`src/rtl/sdw_pkg.sv`:
```
// Shared types and defaults for the single-digit stopwatch.
package sdw_pkg;

  typedef enum logic [1:0] {
    IDLE   = 2'd0,
    RUN    = 2'd1,
    PAUSED = 2'd2
  } sdw_state_t;

  localparam int DEFAULT_MODULUS = 10;
  localparam int DEFAULT_WIDTH   = 4;

endpackage

```
`src/rtl/mod_counter.sv`:
```
// Mod-N up-counter with enable. at_max flags the last value before the wrap.
module mod_counter
  import sdw_pkg::*;
#(
  parameter int MODULUS = DEFAULT_MODULUS,
  parameter int WIDTH   = DEFAULT_WIDTH
) (
  input  logic             clk,
  input  logic             reset,
  input  logic             en,
  output logic [WIDTH-1:0] q,
  output logic             at_max
);

  localparam logic [WIDTH-1:0] MAX_VAL = WIDTH'(MODULUS - 1);

  logic [WIDTH-1:0] q_d;
  logic [WIDTH-1:0] q_q;

  // Next count: wrap to zero after MAX_VAL so the value never leaves 0..MODULUS-1.
  always_comb begin
    q_d = q_q;
    if (en) begin
      if (q_q == MAX_VAL) begin
        q_d = {WIDTH{1'b0}};
      end else begin
        q_d = q_q + WIDTH'(1);
      end
    end else begin
      q_d = q_q;
    end
  end

  always_ff @(posedge clk) begin
    if (reset) begin
      q_q <= {WIDTH{1'b0}};
    end else begin
      q_q <= q_d;
    end
  end

  assign q      = q_q;
  assign at_max = (q_q == MAX_VAL);

endmodule

```
`src/rtl/single_digit_watch.sv`:
```
// One stopwatch digit: run/pause/clear FSM around a mod-N counter plus carry out.
// Define SDW_REG_CARRY_EN to register cout (high in the cycle after the wrap).
module single_digit_watch
  import sdw_pkg::*;
#(
  parameter int MODULUS = DEFAULT_MODULUS,
  parameter int WIDTH   = DEFAULT_WIDTH
) (
  input  logic             clk,
  input  logic             reset,
  input  logic             start_resume,
  input  logic             stop,
  output logic [WIDTH-1:0] number,
  output logic             cout
);

  sdw_state_t state_d;
  sdw_state_t state_q;
  logic       run_s;
  logic       at_max_s;

  // start_resume outranks stop; stop only matters while running.
  always_comb begin
    state_d = state_q;
    case (state_q)
      IDLE: begin
        if (start_resume) begin
          state_d = RUN;
        end else begin
          state_d = IDLE;
        end
      end
      RUN: begin
        if (start_resume) begin
          state_d = RUN;
        end else if (stop) begin
          state_d = PAUSED;
        end else begin
          state_d = RUN;
        end
      end
      PAUSED: begin
        if (start_resume) begin
          state_d = RUN;
        end else begin
          state_d = PAUSED;
        end
      end
      default: begin
        state_d = IDLE;
      end
    endcase
  end

  always_ff @(posedge clk) begin
    if (reset) begin
      state_q <= IDLE;
    end else begin
      state_q <= state_d;
    end
  end

  // Enable comes from the registered state, so a stop still lets its own edge count.
  assign run_s = (state_q == RUN);

  mod_counter #(
    .MODULUS (MODULUS),
    .WIDTH   (WIDTH)
  ) u_counter (
    .clk    (clk),
    .reset  (reset),
    .en     (run_s),
    .q      (number),
    .at_max (at_max_s)
  );

`ifdef SDW_REG_CARRY_EN
  logic cout_d;
  logic cout_q;

  assign cout_d = run_s && at_max_s;

  always_ff @(posedge clk) begin
    if (reset) begin
      cout_q <= 1'b0;
    end else begin
      cout_q <= cout_d;
    end
  end

  assign cout = cout_q;
`else
  assign cout = run_s && at_max_s;
`endif

endmodule

```
`config.mk`:
```
export PLATFORM = asap7
export DESIGN_NAME = single_digit_watch
export DESIGN_NICKNAME = d
export VERILOG_FILES = /design/src/rtl/sdw_pkg.sv /design/src/rtl/mod_counter.sv /design/src/rtl/single_digit_watch.sv
export SDC_FILE = /design/constraint.sdc
export NUM_CORES = 1
export LEC_CHECK = 0
export ABC_CLOCK_PERIOD_IN_PS = 200
export BUFFER_PORTS_ARGS = -buffer_cell BUFx2_ASAP7_75t_R
export CAP_MARGIN = 25
export CORE_AREA = 1 1 5.1 5.3
export CORNER = BC
export DETAILED_ROUTE_END_ITERATION = 6
export DIE_AREA = 0 0 6.1 6.3
export PLACE_DENSITY = 0.45
export SLEW_MARGIN = 10
export SYNTH_ARGS = -nofsm -noshare
export SYNTH_HDL_FRONTEND = slang
export SYNTH_SLANG_ARGS = --single-unit
```
`constraint.sdc`:
```
# times in ps, capacitances in fF
create_clock -name clk -period 200 [get_ports clk]
set_clock_uncertainty 20 [all_clocks]
set_input_delay 10 -clock clk [delete_from_list [all_inputs] [get_ports clk]]
set_output_delay 10 -clock clk [all_outputs]
set_load 3 [all_outputs]
```
# ---- After elaboration in Yosys (flattened, before gate mapping)
# Index checks and enable logic that the tools add are counted.
dict set report classes {
  addsub 1
  n_eq_ne 3
  muxes 6
  reduce_logical 2
}
# operator count
set ops {}
lappend ops {{2-bit 2-to-1 mux} 3}
lappend ops {{2-bit case mux with 3 select lines} 1}
lappend ops {{4-bit by 1-bit adder with 4-bit output, second input constant} 1}
lappend ops {{4-bit equality test, second input constant} 1}
lappend ops {{4-bit 2-to-1 mux} 1}
lappend ops {{2-bit by 1-bit equality test with 1-bit output, second input constant} 1}
lappend ops {{2-bit equality test, second input constant} 1}
lappend ops {{2-bit zero test} 1}
lappend ops {{1-bit logical AND} 1}
lappend ops {{1-bit 2-to-1 mux} 1}
dict set report totals {
  ff_bits 6
  output_inout_bits 5
}

# ---- Logic depth before layout (Yosys ltp)
# Gate-level depths: netlist of run 1.
dict set report depth {
  depth_word 3
  mapped_depth 4
}

# ---- Modules after synthesis
# Synthesis of run 1 repeated with hierarchy kept, for this count alone.
dict set report hier_totals {
  cells_unflattened 37
  area_unflattened_um2 4.636
}
# mod instances cells_per_inst area_each_um2
set modules_own_cells {}
lappend modules_own_cells {mod_counter 1 25 3.178}
lappend modules_own_cells {single_digit_watch 1 12 1.458}

# ---- Least setup slack after synthesis of run 1
# Ideal clock, no wire load.
dict set report synth_timing {
  path_type {reg2reg}
  startpoint {register state_q[0]}
  endpoint {register u_counter.q_q[2] (netlist: u_counter.q[2])}
  arrival_ps 115.2
  path_slack_ps 49.6
  path_stages_with_launch 5
  path_buffers 0
  synth_period_minus_slack_ps 150.4
  path_cell_list {DFFHQNx1 -> INVx2 -> AND3x4 -> AO21x1 -> AND3x2}
}
dict set report synth_via {
  elab_chain_cells 1
}
# item line_no
set synth_lines {}
lappend synth_lines {{from (decl)} single_digit_watch.sv:18} ;# sdw_state_t state_q;
lappend synth_lines {{from (signal assigned)} single_digit_watch.sv:59} ;# state_q <= state_d;
lappend synth_lines {{2-bit by 1-bit equality test with 1-bit output} single_digit_watch.sv:64} ;# assign run_s = (state_q == RUN);
lappend synth_lines {{to (signal assigned)} mod_counter.sv:36} ;# q_q <= {WIDTH{1'b0}};
lappend synth_lines {{to (signal assigned)} mod_counter.sv:38} ;# q_q <= q_d;
lappend synth_lines {{to (decl)} mod_counter.sv:18} ;# logic [WIDTH-1:0] q_q;
# No other way between the ends.
# A chain may end at the register's enable or synchronous reset.

# ---- Worst setup path in the final report of run 1
dict set report layout_timing {
  startpoint {register state_q[0]}
  endpoint {output cout}
}
dict set report layout_via {
  elab_chain_cells 2
}
# item line_no
set layout_lines {}
lappend layout_lines {{2-bit by 1-bit equality test with 1-bit output} single_digit_watch.sv:64}
lappend layout_lines {{1-bit logical AND} single_digit_watch.sv:93} ;# assign cout = run_s && at_max_s;
lappend layout_lines {{to (decl)} single_digit_watch.sv:14} ;# output logic cout
# No other way between the ends.

==> impl_metrics.ini, run 1 <==
[status]
status = finished clean

[timing]
finalMaxSlewViolations = 0
setup_slack_ps = 11.2
finalSetupViolCount = 0
hold_viol = 0
slew_headroom_pct = 86.0
min_period_ps = 189
tightest_slew_ps = 44.7
period_share_pct = 94.4
rsz0062_at_grt = false
setup_tns_ps = 0
fmax_mhz = 5300

[placement]
pre_cts_slack_ps = 40.3
hpwl_um = 66.4
placed_area_um2 = 5.89
portBuffers = 8
place.gp.congestion = 0.459

[clock_tree]
htreeDepth = 1
numCtsBuffers = 3
path_clk_slew_ps = 9
tritoncts = built
cts.root.buffer_cell = BUFx2
clk_latency_ps = 26
clockBufferDepth = 2
cts_setup_buffers = 0
clock_sinks = 6

[worst_setup_path]
timing.rr.end = u_counter.q[3]$_SDFFE_PP0P_
cp-endpoint = cout
endpoint_kind = output port
reg2reg_slack_ps = 41
r2r_cells = 5
crit_required_ps = 170
cp-startpoint = state_q[0]$_SDFF_PP0_
cp_max_fo = 7
path_class = reg -> out
start_kind = register
r2r_start = state_q[1]$_SDFF_PP0_
arrival_ps = 159

[global_routing]
grt_usage_pct = 3.23
grt_pass1_vias = 383
grt_pass1_wl_um = 143
grt_max_degree = 8
overflow = 0

[pwr]
internal-power_w = 0.0000756
clockPowerShare_pct = 35.5
finalPower_w = 0.000101
power_frac_seq_pct = 50.2
combPwrFrac_pct = 14.4
power_leakage_nw = 3.68
powerDensity_mw_per_mm2 = 15500
p_sw_share_pct = 25.5
p_switching_w = 0.0000259
ir_worst_vdd_mv = 4.17

[logic_synthesis]
netlist_instances = 37
synth.largest_area_cell = DFFHQNx1
ys_types = 18
yosys_warnings = 1
syn-num-nets = 41
synth_area_leaders = DFFHQNx1, AO21x1, AND3x1
synth_top_area_share_pct = 38.7
ys_seq_area_share_pct = 38.7
syn_area_um2 = 4.52
ys_ff_latch = 6
postSynthAreaPerCell_um2 = 0.122

[drt]
ant_nets = 0
vias = 372
wl_per_cell_um = 1.04
drt_iter0_drc = 0
wirelength_um = 86
drc_errors = 0
dr.pass1.iters = 1
vias_per_cell = 4.48

[die]
die_h_um = 6.30
die_area_um2 = 38.4
die_w_um = 6.10
core_area_um2 = 16.4
start_util_pct = 27.6
rows = 15
ios = 9

[final_layout]
num_antenna_cells = 0
layout_common_cells = BUFx2, DFFHQNx1, INVx1
layout_commonest_cell = BUFx2
multiInputGateArea_um2 = 2.17
stdcell_area_um2 = 6.55
fin_nets = 59
drive_above_1_share_pct = 50.9
regArea_um2 = 1.75
fill_cells = 99
syn_to_final_growth_pct = 44.8

[hold_path]
hold_path_class = in -> reg

[job]
drv_cap = 0
worst max-delay path, cell delays in order, from the launching register on:
cell and delay [ps]:
DFFHQNx1 52, INVx2 13, AND3x4 24, AND4x2 26, BUFx2 17
synthesized netlist by cell type (all sizes together):
cell / number
INV: 9
DFFHQN: 6
AND3: 5
AO21: 4
NAND2: 2
OA21: 2
OR5: 2
AND4: 1
AOI21: 1
BUF: 1
NOR2: 1
OA211: 1
OAI21: 1
OR3: 1
metal layers:
| metal | vias up | global-route usage, % | wire (um) | share of wire [%] |
|---|---|---|---|---|
| M1 | 158 | - | - | - |
| M2 | 183 | 5.23 | 30 | 35 |
| M3 | 23 | 6.02 | 42 | 49 |
| M4 | 8 | 3.10 | 9 | 10 |
| M5 | 0 | 1.74 | 4 | 4.7 |
| M6 | 0 | 0 | 0 | 0 |
| M7 | - | 0 | 0 | 0 |
metrics by stage:
step | hold slack (ps) | util, % | cells
after floorplan | -15.3 | - | 37
after global placement | -0.864 | 35.9 | 74
after detailed placement | -0.711 | 35.9 | 74
after CTS | 2.21 | 39.9 | 83
after global routing | 2.72 | 39.9 | 83
final | 3.05 | 39.9 | 83
worst min-delay path by stage:
stage / slack (ps) / startpoint / cells past startpoint / end
finish: 3 / reset / 5 / u_counter.q[0]$_SDFFE_PP0P_
global route: 3 / reset / 5 / u_counter.q[0]$_SDFFE_PP0P_
CTS: 2 / reset / 5 / u_counter.q[0]$_SDFFE_PP0P_
detailed placement: -0.7 / reset / 2 / u_counter.q[3]$_SDFFE_PP0P_
global placement: -0.9 / reset / 2 / u_counter.q[3]$_SDFFE_PP0P_
floorplan: -15 / reset / 1 / u_counter.q[3]$_SDFFE_PP0P_
final cells by class:
type	count	area share (%)
Multi-Input combinational cell	21	33.2
Sequential cell	6	26.7
Timing Repair Buffer	14	15.6
Tap cell	30	13.4
Inverter	9	7.80
Clock buffer	3	3.34
cells by family (layout without fill, tap and decap cells):
group	Yosys count	count (layout)	synth area share, %
AOI/OAI and AO/OA	9	9	20.0
and+or+nand+nor	12	12	28.1
DFF	6	6	38.7
buffers and inverters	10	26	13.2
timing repair:
item                      CTS  global route
resized for setup           0             0
hold endpoints to repair    6             0
hold buffers                6             0
registers in the layout, summed over array words and instances (netlist names):
| register | flops |
|---|---|
| u_counter.q | 4 |
| state_q | 2 |
power groups by stage:
stage	Clock, W	Sequential, W	Combinational, W
floorplan	0	0.0000511	0.00000985
global placement	0	0.0000519	0.0000123
detailed placement	0	0.0000520	0.0000124
CTS	0.0000372	0.0000508	0.0000146
global route	0.0000395	0.0000510	0.0000152
finish	0.0000360	0.0000509	0.0000146
Power figures use the tool's default switching activity.
==> inputs of run 2 (changes only) <==
BUFFER_PORTS_ARGS = unset   (was -buffer_cell BUFx2_ASAP7_75t_R)
DONT_BUFFER_PORTS = 1   (was unset)
PLACE_DENSITY = 0.4   (was 0.45)
SKIP_LAST_GASP = 1   (was unset)
==> run 2 against run 1 <==
Net effect: count of clock-buffer cells in the layout stayed put; total power shrank 0.62%; sequential share of layout area up 1.6 points; clock power up 2%; utilization down 2.2 points; design area shrank 5.6%; setup slack gained 11 ps; via count shrank 2.7%; fmax rose by 6.0%; combinational power fell by 9.6%; sequential power about the same; critical path type unchanged; critical endpoint unchanged; highest routed layer unchanged.
==> impl_metrics.ini, run 2 (synthesis results as in run 1) <==
[pwr]
internal-power_w = 0.0000747
powerDensity_mw_per_mm2 = 16300
clockPowerShare_pct = 36.4
combPwrFrac_pct = 13.1
power_leakage_nw = 3.38
ir_worst_vdd_mv = 2.84
p_switching_w = 0.0000261
power_frac_seq_pct = 50.5
p_sw_share_pct = 25.9

[timing]
period_share_pct = 89.1
slew_headroom_pct = 85.7
setup_tns_ps = 0
tightest_slew_ps = 45.8
rsz0062_at_grt = false
min_period_ps = 178
hold_viol = 0
fmax_mhz = 5610
finalSetupViolCount = 0
finalMaxSlewViolations = 0

[global_routing]
overflow = 0
grt_usage_pct = 3.23
grt_max_degree = 8
grt_pass1_wl_um = 152
grt_pass1_vias = 386

[die]
die_h_um = 6.30
core_area_um2 = 16.4
die_area_um2 = 38.4
ios = 9
start_util_pct = 27.6
die_w_um = 6.10
rows = 15

[worst_setup_path]
endpoint_kind = output port
cp_slowest_cell = DFFHQNx1
arrival_ps = 148
r2r_cells = 5
path_cells = INVx2 > AND3x4 > AND4x2
crit_required_ps = 170
start_kind = register
cp_max_fo = 7
path_class = reg -> out
slowest_delay_ps = 53

[status]
status = finished clean

[placement]
placed_area_um2 = 5.31
place.gp.congestion = 0.458
portBuffers = 0
hpwl_um = 64.9

[clock_tree]
clockBufferDepth = 2
clock_sinks = 6
cts_setup_buffers = 0
htreeDepth = 1
path_clk_slew_ps = 9
tritoncts = built
numCtsBuffers = 3
cts.root.buffer_cell = BUFx2
clk_latency_ps = 27

[final_layout]
drive_above_1_share_pct = 45.8
syn_to_final_growth_pct = 36.8
layout_commonest_cell = BUFx2
layout_common_cells = BUFx2, DFFHQNx1, INVx1
largest_reg_flops = 4
stdcell_area_um2 = 6.18
fin_nets = 54
num_antenna_cells = 0

[drt]
vias_per_cell = 4.64
wirelength_um = 84
vias = 362
dr.pass1.iters = 2
ant_nets = 0
route.layer.m2.wl_um = 32
dr_wl_m4_um = 9
drt_iter0_drc = 6
drc_errors = 0
wl_per_cell_um = 1.08
wl_m3_um = 37

[hold_path]
hold_depth = 5
hold_path_class = in -> reg

[job]
drv_cap = 0
[run 2: worst max-delay path: cells and delay by family (launching register included)]
family	cells	cell delay, ps
and+or+nand+nor	2	55
DFF	1	53
buffers and inverters	1	12
[run 2: layout make-up]
type	instances	area (um2)
sequential	6	1.75
tap	30	0.875
fill	97	10.2
clock buffer	3	0.219
inverter	9	0.510
multi-input combinational	21	2.17
timing repair buffer	9	0.656
[run 2: worst paths after layout]
path | from | endpoint | slack, ps
worst max-delay path | state_q[0]$_SDFF_PP0_ | cout | 22
worst min-delay path | start_resume | state_q[1]$_SDFF_PP0_ | 2
worst max register to register | state_q[1]$_SDFF_PP0_ | u_counter.q[3]$_SDFFE_PP0P_ | 40
worst min register to register | state_q[1]$_SDFF_PP0_ | state_q[0]$_SDFF_PP0_ | 40
[run 2: per-layer routing]
layer	share of wire, %	vias up	GRT usage (%)
M1	-	147	-
M2	38	192	6.35
M3	44	15	5.21
M4	11	8	2.41
M5	4.8	0	2.29
M6	0	0	0
M7	0	-	0
[run 2: metrics by stage]
stage	worst slack [ps]	util (%)	power [W]	hold WS (ps)	std cells
finish	21.8	37.7	0.000101	1.96	78
global route	18.9	37.7	0.000104	3.24	78
CTS	21.8	37.7	0.000101	2.02	78
detailed placement	44.1	32.4	0.0000615	-14.8	66
global placement	43.5	32.4	0.0000615	-15.0	66
floorplan	49.6	-	0.0000610	-15.3	37
[run 2: timing repair]
action                                 CTS  global route
resized for setup                        0             0
hold buffers                             9             0
endpoints found under the hold margin    6             0
[run 2: power by group through the flow]
stage          clock (W)  combinational, W  sequential, W
2_1_floorplan          0        0.00000985      0.0000511
6_report       0.0000367         0.0000132      0.0000509
5_1_grt        0.0000386         0.0000139      0.0000511
4_1_cts        0.0000368         0.0000133      0.0000510
3_3_place_gp           0        0.00000941      0.0000520
3_5_place_dp           0        0.00000948      0.0000521
